### config.mk
export PLATFORM = ihp-sg13g2
export DESIGN_NAME = negate_arbiter
export DESIGN_NICKNAME = d
export VERILOG_FILES = /design/src/rtl/negarb_pkg.sv /design/src/rtl/inc_chain.sv /design/src/rtl/negate_arbiter.sv
export SDC_FILE = /design/constraint.sdc
export NUM_CORES = 1
export LEC_CHECK = 0
export BUFFER_PORTS_ARGS = -buffer_cell sg13g2_buf_2
export CORE_ASPECT_RATIO = 0.6
export CORE_UTILIZATION = 48
export CTS_BUF_LIST = sg13g2_buf_2
export DETAILED_ROUTE_END_ITERATION = 10
export PLACE_DENSITY = 0.8
export SYNTH_ARGS = -nofsm -noshare
export SYNTH_HDL_FRONTEND = slang
export SYNTH_SLANG_ARGS = --single-unit
### constraint.sdc
create_clock -name clk -period 2.2 [get_ports clk]
set_input_delay 0.11 -clock clk [delete_from_list [all_inputs] [get_ports clk]]
set_output_delay 0.11 -clock clk [all_outputs]
set_load 0.005 [all_outputs]
### src/rtl/negarb_pkg.sv
// negarb_pkg: shared types and constants for the negate/increment arbiter.
//   state_t          - response slot state (EMPTY / FULL)
//   NEGARB_WIDTH     - default operand width
//   STATS_W          - width of the optional per-requester grant counters
//   signed_min/max() - most-negative / most-positive two's complement value
//                      for a given width, returned in a LIMIT_W-bit container
package negarb_pkg;

    typedef enum logic {
        EMPTY = 1'b0,
        FULL  = 1'b1
    } state_t;

    localparam int NEGARB_WIDTH = 32;
    localparam int STATS_W      = 16;
    localparam int LIMIT_W      = 64;

    function automatic logic [LIMIT_W-1:0] signed_min(input int unsigned w);
        return 64'd1 << (w - 1);
    endfunction

    function automatic logic [LIMIT_W-1:0] signed_max(input int unsigned w);
        return signed_min(w) - 64'd1;
    endfunction

endpackage

### src/rtl/inc_chain.sv
// inc_chain: combinational half-adder ripple, {cout, sum} = a + cin.
// Ports:
//   a    in  WIDTH  operand
//   cin  in  1      carry in
//   sum  out WIDTH  result
//   cout out 1      carry out of the top bit
module inc_chain #(
    parameter int WIDTH = 32
) (
    input  logic [WIDTH-1:0] a,
    input  logic             cin,
    output logic [WIDTH-1:0] sum,
    output logic             cout
);

    logic [WIDTH:0] carry;

    assign carry[0] = cin;

    for (genvar i = 0; i < WIDTH; i++) begin : g_ha
        assign sum[i]     = a[i] ^ carry[i];
        assign carry[i+1] = a[i] & carry[i];
    end

    assign cout = carry[WIDTH];

endmodule

### src/rtl/negate_arbiter.sv
// negate_arbiter: round-robin arbiter sharing one increment/negate carry chain
// between NREQ requesters, with a single registered response slot.
// Ports:
//   clk, rst_n  clock, asynchronous active-low reset
//   req_valid   in  NREQ        per-requester request valid
//   req_ready   out NREQ        one-hot grant (zero when nothing granted)
//   req_neg     in  NREQ        1 = negate (~x+1), 0 = increment (x+1)
//   req_data    in  NREQ*WIDTH  operands, requester i at [i*WIDTH +: WIDTH]
//   rsp_valid   out 1           response slot full
//   rsp_ready   in  1           consumer accepts response
//   rsp_data    out WIDTH       result
//   rsp_id      out IDW         requester that produced rsp_data
//   rsp_cout    out 1           carry out of the chain
//   rsp_ovf     out 1           signed overflow
//   grant_cnt   out NREQ*16     saturating grant counters (NEG_STATS_EN only)
// Build option: define NEG_STATS_EN to add the grant counters and grant_cnt.
module negate_arbiter
    import negarb_pkg::*;
#(
    parameter  int NREQ  = 4,
    parameter  int WIDTH = NEGARB_WIDTH,
    localparam int IDW   = $clog2(NREQ)
) (
    input  logic                  clk,
    input  logic                  rst_n,
    input  logic [NREQ-1:0]       req_valid,
    output logic [NREQ-1:0]       req_ready,
    input  logic [NREQ-1:0]       req_neg,
    input  logic [NREQ*WIDTH-1:0] req_data,
    output logic                  rsp_valid,
    input  logic                  rsp_ready,
    output logic [WIDTH-1:0]      rsp_data,
    output logic [IDW-1:0]        rsp_id,
    output logic                  rsp_cout,
    output logic                  rsp_ovf
`ifdef NEG_STATS_EN
   ,output logic [NREQ*STATS_W-1:0] grant_cnt
`endif
);

    localparam logic [WIDTH-1:0] MIN_V = WIDTH'(signed_min(WIDTH));
    localparam logic [WIDTH-1:0] MAX_V = WIDTH'(signed_max(WIDTH));

    state_t           state_q, state_d;
    logic             accept;
    logic             gnt_any;
    logic [IDW-1:0]   gnt_idx;
    logic [IDW-1:0]   rr_ptr;

    logic [WIDTH-1:0] x_sel;
    logic             neg_sel;
    logic [WIDTH-1:0] a_op;
    logic [WIDTH-1:0] sum;
    logic             cout;
    logic             ovf;

    assign rsp_valid = (state_q == FULL);
    // The slot can take a new result when empty or when it drains this cycle.
    assign accept    = (state_q == EMPTY) | (rsp_valid & rsp_ready);

    // Round-robin scan starting at rr_ptr; pos is one bit wider so the
    // wrap can be done with a single conditional subtract.
    always_comb begin
        logic [IDW:0] pos;
        gnt_any = 1'b0;
        gnt_idx = '0;
        pos     = '0;
        for (int unsigned k = 0; k < NREQ; k++) begin
            pos = {1'b0, rr_ptr} + (IDW+1)'(k);
            if (pos >= (IDW+1)'(NREQ)) begin
                pos = pos - (IDW+1)'(NREQ);
            end
            if (!gnt_any && req_valid[pos[IDW-1:0]]) begin
                gnt_any = 1'b1;
                gnt_idx = pos[IDW-1:0];
            end
        end
        if (!accept || !rst_n) begin
            gnt_any = 1'b0;
            gnt_idx = '0;
        end
    end

    // State register
    always_ff @(posedge clk or negedge rst_n) begin
        if (!rst_n) begin
            state_q <= EMPTY;
        end else begin
            state_q <= state_d;
        end
    end

    // Next-state logic
    always_comb begin
        state_d = state_q;
        case (state_q)
            EMPTY:   state_d = gnt_any ? FULL : EMPTY;
            FULL:    begin
                if (rsp_ready) begin
                    state_d = gnt_any ? FULL : EMPTY;
                end
            end
            default: state_d = EMPTY;
        endcase
    end

    // Output logic: one-hot grant
    always_comb begin
        req_ready = '0;
        if (gnt_any) begin
            req_ready[gnt_idx] = 1'b1;
        end
    end

    // Operand select for the granted requester
    always_comb begin
        x_sel   = '0;
        neg_sel = 1'b0;
        for (int unsigned i = 0; i < NREQ; i++) begin
            if (gnt_idx == IDW'(i)) begin
                x_sel   = req_data[i*WIDTH +: WIDTH];
                neg_sel = req_neg[i];
            end
        end
    end

    assign a_op = neg_sel ? ~x_sel : x_sel;

    inc_chain #(
        .WIDTH (WIDTH)
    ) u_chain (
        .a    (a_op),
        .cin  (1'b1),
        .sum  (sum),
        .cout (cout)
    );

    // Only the two operands that cross the sign boundary overflow.
    assign ovf = neg_sel ? (x_sel == MIN_V) : (x_sel == MAX_V);

    // Response slot and round-robin pointer
    always_ff @(posedge clk or negedge rst_n) begin
        if (!rst_n) begin
            rsp_data <= '0;
            rsp_id   <= '0;
            rsp_cout <= 1'b0;
            rsp_ovf  <= 1'b0;
            rr_ptr   <= '0;
        end else if (gnt_any) begin
            rsp_data <= sum;
            rsp_id   <= gnt_idx;
            rsp_cout <= cout;
            rsp_ovf  <= ovf;
            rr_ptr   <= (gnt_idx == IDW'(NREQ - 1)) ? '0 : gnt_idx + 1'b1;
        end
    end

`ifdef NEG_STATS_EN
    logic [STATS_W-1:0] cnt_q [NREQ];

    always_ff @(posedge clk or negedge rst_n) begin
        if (!rst_n) begin
            for (int unsigned i = 0; i < NREQ; i++) begin
                cnt_q[i] <= '0;
            end
        end else begin
            for (int unsigned i = 0; i < NREQ; i++) begin
                if (gnt_any && gnt_idx == IDW'(i) && cnt_q[i] != '1) begin
                    cnt_q[i] <= cnt_q[i] + 1'b1;
                end
            end
        end
    end

    always_comb begin
        grant_cnt = '0;
        for (int unsigned i = 0; i < NREQ; i++) begin
            grant_cnt[i*STATS_W +: STATS_W] = cnt_q[i];
        end
    end
`endif

endmodule

==> results of run 1 <==
-- worst max-delay path, stage by stage, from the launching register on --
cell	delay, ns
dfrbpq_2	0.25
mux2_1	0.20
a221oi_1	0.20
and3_2	0.26
buf_8	0.11
a221oi_1	0.13
buf_2	0.13
nor3_2	0.10
a22oi_1	0.16
nor3_2	0.16
buf_2	0.13
nand3_1	0.11
buf_4	0.13
o21ai_1	0.09
nand3b_1	0.11
-- layout make-up --
class | instances | area, sq um | share of cell area [%]
sequential | 39 | 1920 | 18.2
clock buffer | 9 | 81.6 | 0.774
inverter | 17 | 94.3 | 0.894
clock inverter | 1 | 5.44 | 0.0516
multi-input combinational | 446 | 4950 | 46.9
timing repair buffer | 400 | 3510 | 33.3
-- layout by cell type (no fill, tap or decap), types with 11 or more instances in the layout --
master,synthesis,final
buf_1,24,161
nand3_1,31,31
nor2b_1,12,11
inv_1,16,17
xnor2_1,34,34
and2_1,29,27
nand2_1,63,61
a21oi_1,22,20
a21o_1,15,15
mux2_1,30,28
nand3b_1,13,13
nor2_1,18,15
nor3_1,19,16
nand4_1,21,21
dfrbpq_1,39,36
buf_2,17,233
o21ai_1,43,43
a221oi_1,28,28
a22oi_1,12,12
-- power by group --
group | internal [mW] | switching [mW]
Clock | 0.0824 | 0.167
Combinational | 0.780 | 0.832
Sequential | 1.23 | 0.0744
Total | 2.10 | 1.07
-- cells in the mapped netlist, drive strengths merged --
library cell  instances
nand2                64
buf                  57
o21ai                43
dfrbpq               39
xnor2                34
mux2                 31
nand3                31
and2                 29
a221oi               28
a21oi                23
nor3                 23
nand4                21
nor2                 21
inv                  17
a21o                 15
nand3b               13
nor2b                13
a22oi                12
nand2b               11
or3                   9
and3                  7
and4                  6
nor4                  4
or4                   4
or2                   3
xor2                  1
-- final timing paths --
| path | to |
|---|---|
| hold reg to reg | rsp_data[21] |
| setup / recovery | rsp_data[30] |
| max in group asynchronous | rsp_id[0] |
| setup reg to reg | rsp_data[30] |
| hold / removal | rsp_valid |
| min in group clk | rsp_valid |
-- timing repair --
item                                    in CTS  in global routing
gates resized for setup                     26                 23
hold buffers                                 0                  0
setup buffers                               34                 20
endpoints found under the setup margin      29                 31
pin swaps                                   41                 30
-- state kept, by name, summed over array words and instances (netlist names) --
register,count
rsp_valid,1
rsp_id,2
rsp_ovf,1
rsp_data,32
rsp_cout,1
rr_ptr,2
-- metal layers --
layer   vias up  track usage [%]  part of all wire (%)
Metal1     2738                -                     -
Metal4       14            0.575                   6.6
Metal3      326             24.0                    52
Metal5        -                0                  0.27
Metal2     2592             27.2                    41
-- logic make-up after synthesis --
logic type,after synthesis,synth area share [%]
flip-flops,39,25.5
multiplexers,31,7.53
buffers and inverters,74,9.58
AND/OR/NAND/NOR,259,32.9
AO/OA/AOI/OAI,121,17.8
XOR/XNOR,35,6.78
==> results.py, run 1 <==
metrics = {
    "grt": {
        "grt_pass1_vias": 5721,
        "grt_pass1_wl_mm": 38.5,
        "overflow": 0,
        "antenna_found_initial": 0,
        "grtUsageTotal_pct": 12.9,
        "grt_start_max_net_pins": 9,
    },
    "die": {
        "die_h_microns": 132,
        "fp.dieW_microns": 196,
        "design.die.area_sq_um": 25900,
        "tapCellCount": 0,
        "initial_core_util_pct": 49.3,
        "core_sq_um": 15200,
        "pin_count": 180,
        "fp-row-count": 25,
    },
    "sta": {
        "min_period_ns": 2.40,
        "grt_setup_unrepaired": "yes",
        "tns_ns": -4.33,
        "skew_ns": 0.0256,
        "max_freq_mhz": 416,
        "drv_fanout": 0,
        "slew_violations": 0,
        "max-slew-margin-rel_pct": 83.8,
        "min_period_over_period_pct": 109,
        "setup_viol": 29,
        "hold_violations": 0,
        "worst_slack_ns": -0.204,
        "worst_pin_slew_ns": 0.407,
        "whs_ns": 0.0963,
    },
    "place": {
        "dp_hpwl_mm": 21.4,
        "gp_congestion": 0.648,
        "numPortBuffers": 179,
        "dpl_cell_area_sq_um": 9920,
        "post-place-ws_ns": -0.214,
        "place_inst": 852,
    },
    "clock_network": {
        "clockBufferDepth": 2,
        "tritoncts": "built",
        "insertion_delay_ns": 0.26,
        "clk_pin_slew_ns": 0.09,
        "numCtsBuffers": 9,
        "cts.sinks": 39,
        "root_buffer": "buf_2",
        "cts_htree_levels": 3,
    },
    "worst_setup_path": {
        "startpoint_type": "register",
        "path_class": "reg2reg",
        "crit-reg2reg-launch": "rr_ptr[1]",
        "cp-end-kind": "register",
        "cp_data_arrival_time_ns": 2.53,
        "crit_required_ns": 2.33,
        "worstSetupStartpoint": "rr_ptr[1]",
        "reg2regPathDepth": 14,
        "cp_max_fo": 6,
        "r2r_slack_ns": -0.20,
    },
    "logic_synthesis": {
        "syn_area_per_cell_sq_um": 13.4,
        "synth_cells": 559,
        "yosysTopAreaCellShare_pct": 25.5,
        "ys_seq_elements": 39,
        "netlist_area_sq_um": 7500,
        "seq_area_frac_synth_pct": 25.5,
        "ys_top_cells_by_area": "dfrbpq_1 (25%), mux2_1 (7.3%), xnor2_1 (6.6%), nand2_1 (6.1%), a221oi_1 (5.4%)",
        "syn-num-nets": 698,
        "synth_largest_area_cell": "dfrbpq_1",
        "netlist-cell-type-count": 38,
        "ys_warn_count": 1,
    },
    "drt": {
        "wl_per_cell_microns": 28.5,
        "wirelength_mm": 26.0,
        "dr.first_iter.drc_count": 446,
        "wl_metal3_mm": 13.5,
        "viasPerCell": 6.22,
        "dr_wl_metal4_mm": 1.71,
        "wl_metal2_mm": 10.7,
        "final_antenna_net_count": 0,
        "drc": 0,
        "vias": 5670,
        "drt-pass1-iter-count": 5,
    },
    "pwr": {
        "design_power_total_mw": 3.17,
        "power_leakage_nw": 368,
        "ir_worst_vdd_v": 0.00526,
        "power-per-cell-area_nw_per_um2": 300,
    },
    "final_layout": {
        "layout.nets": 1052,
        "fillCellCount": 755,
        "final_cells": 912,
        "fin_util_pct": 69.4,
        "syn2layout_area_growth_pct": 40.8,
        "antennaDiodeCount": 0,
        "fin_area_sq_um": 10600,
        "drive_gt1_share_pct": 31.3,
    },
    "flow_run": {
        "maxCapViolCount": 0,
    },
    "outcome": {
        "status": "finished, violations left",
        "violations": "negative setup slack",
    },
    "min_path": {
        "hold_class": "in2async",
    },
}
Power figures use the tool's default switching activity.
==> run 2, diff against run 1 <==
Settings changed: CORE_UTILIZATION 48 to 55, PLACE_DENSITY 0.8 to 0.84.
Clock period 2.2 ns to 2.93 ns, I/O delays scaled along.
==> results.py, run 2 (same netlist as run 1, synthesis figures left out) <==
metrics = {
    "outcome": {
        "status": "finished, final reports clean",
    },
    "worst_setup_path": {
        "cp-end-kind": "register",
        "critPathTopFamily": "compound AO/OA/AOI/OAI gates",
        "cp_data_arrival_time_ns": 2.91,
        "cpPeakStageDelay_ns": 0.29,
        "crit_chain": "mux2_1 -> a221oi_1 -> and3_1 -> buf_1 -> a221oi_1 -> buf_1 -> nor3_1 -> a22oi_1 -> buf_1 -> nor4_2 -> mux2_1 -> xnor2_1 -> o21ai_1",
        "cp_slowest_cell": "dfrbpq_1",
        "startpoint_type": "register",
        "crit-reg2reg-launch": "rr_ptr[1]",
        "r2r_slack_ns": 0.16,
        "path_class": "reg2reg",
        "crit_required_ns": 3.06,
        "cp_common_cell": "buf_1",
        "worst-path-buf-inv": 3,
        "reg2reg_to": "rsp_data[15]",
        "cp_max_fo": 8,
        "reg2regPathDepth": 13,
    },
    "drt": {
        "wl_per_cell_microns": 30.3,
        "viasPerCell": 6.61,
        "drt-pass1-iter-count": 5,
        "vias": 5058,
        "wirelength_mm": 23.2,
        "drc": 0,
        "dr.first_iter.drc_count": 386,
        "final_antenna_net_count": 0,
    },
    "final_layout": {
        "fillCellCount": 646,
        "syn2layout_area_growth_pct": 22.2,
        "antennaDiodeCount": 0,
        "final_cell_mix": "buf_2 (199), nand2_1 (63), buf_1 (61)",
        "top_register": "rsp_data",
        "top_regs": "rsp_data: 32 flops, rr_ptr: 2 flops, rsp_id: 2 flops",
        "fin_util_pct": 70.1,
        "seq_area_sq_um": 1910,
        "drive_gt1_share_pct": 28.5,
        "fin_area_sq_um": 9160,
        "largest_reg_flops": 32,
        "final_cells": 765,
        "final_common_cell": "buf_2",
        "multi_input_area_sq_um": 4880,
        "layout.nets": 905,
    },
    "place": {
        "numPortBuffers": 179,
        "dp_hpwl_mm": 19.8,
        "gp_congestion": 0.640,
        "dpl_cell_area_sq_um": 8980,
        "place_inst": 745,
    },
    "die": {
        "core_sq_um": 13100,
        "fp.dieW_microns": 186,
        "initial_core_util_pct": 57.4,
        "fp-row-count": 23,
        "die_h_microns": 125,
        "design.die.area_sq_um": 23300,
        "tapCellCount": 0,
        "pin_count": 180,
    },
    "min_path": {
        "hold_class": "in2reg",
        "holdPathStages": 3,
        "worstHoldStart": "rsp_ready",
        "holdPathEnd": "rsp_valid",
    },
    "clock_network": {
        "tritoncts": "built",
        "root_buffer": "buf_2",
        "clockBufferDepth": 2,
        "cts.sinks": 39,
        "clk_pin_slew_ns": 0.09,
        "insertion_delay_ns": 0.28,
        "cts_htree_levels": 3,
        "cts-hold-fix-buffers": 0,
        "numCtsBuffers": 9,
    },
    "grt": {
        "busiest_layer": "Metal2",
        "gr-usage-metal4_pct": 0.829,
        "antenna_found_initial": 0,
        "grt_start_max_net_pins": 9,
        "grtUsageTotal_pct": 13.0,
        "grt.metal2_usage_pct": 26.8,
        "grt_pass1_vias": 5039,
        "overflow": 0,
        "grt_pass1_wl_mm": 34.3,
        "grt_use_metal3_pct": 24.7,
    },
    "sta": {
        "worst_pin_slew_ns": 0.571,
        "min_period_ns": 2.77,
        "min_period_over_period_pct": 94.7,
        "skew_ns": 0.0318,
        "tns_ns": 0,
        "slew_violations": 0,
        "max-slew-margin-rel_pct": 77.2,
        "setup_viol": 0,
        "hold_violations": 0,
        "drv_fanout": 0,
        "max_freq_mhz": 360,
    },
    "pwr": {
        "ir_worst_vdd_v": 0.00309,
        "design_power_total_mw": 2.16,
        "power_leakage_nw": 302,
        "power-per-cell-area_nw_per_um2": 236,
    },
    "flow_run": {
        "maxCapViolCount": 0,
    },
}
==> run 2: worst max path at each step <==
stage	start	to	cells after the start	slack, ns
global route	rr_ptr[1]	rsp_data[17]	14	-0.01
floorplan	rr_ptr[1]	rsp_data[15]	14	0.67
finish	rr_ptr[1]	rsp_data[15]	13	0.16
detailed placement	rr_ptr[1]	rsp_data[25]	12	0.15
CTS	rr_ptr[1]	rsp_data[25]	12	0.1
global placement	rr_ptr[1]	rsp_data[21]	15	0.31
==> run 2: cell type report <==
class	instances	share of cell area, %
Sequential cell	39	20.9
Clock inverter	1	0.0594
Multi-Input combinational cell	446	53.2
Timing Repair Buffer	253	24.0
Clock buffer	9	0.891
Inverter	17	1.03
==> run 2: repair_timing <==
action,4_1_cts,5_1_grt
endpoints found under the setup margin,0,22
resized for setup,0,4
setup buffers,0,10
hold endpoints to repair,0,0
==> run 2: worst register-to-register path: stages, from the launching register on <==
cell and delay, ns:
dfrbpq_1 0.29, mux2_1 0.22, a221oi_1 0.21, and3_1 0.27
buf_1 0.26, a221oi_1 0.21, buf_1 0.15, nor3_1 0.10
a22oi_1 0.11, buf_1 0.15, nor4_2 0.21, mux2_1 0.23
xnor2_1 0.13, o21ai_1 0.10
==> run 2: report_power, final <==
part / switching (mW) / internal [mW]
Clock: 0.128 / 0.0617
Sequential: 0.0571 / 0.925
Combinational: 0.548 / 0.442
Total: 0.733 / 1.43
==> run 2: through the flow <==
step | hold slack, ns | setup WS (ns)
after floorplan | 0.244 | 0.670
after global placement | 0.271 | 0.311
after detailed placement | 0.276 | 0.146
after CTS | 0.0981 | 0.0971
after global routing | 0.0877 | -0.0142
final | 0.0956 | 0.155
==> run 2: metal layers <==
metal / wire, microns / vias up / share of wire [%]
Metal4: 1540 / 10 / 6.6
Metal5: 45 / - / 0.19
Metal3: 12200 / 289 / 52
Metal2: 9450 / 2322 / 41
Metal1: - / 2437 / -
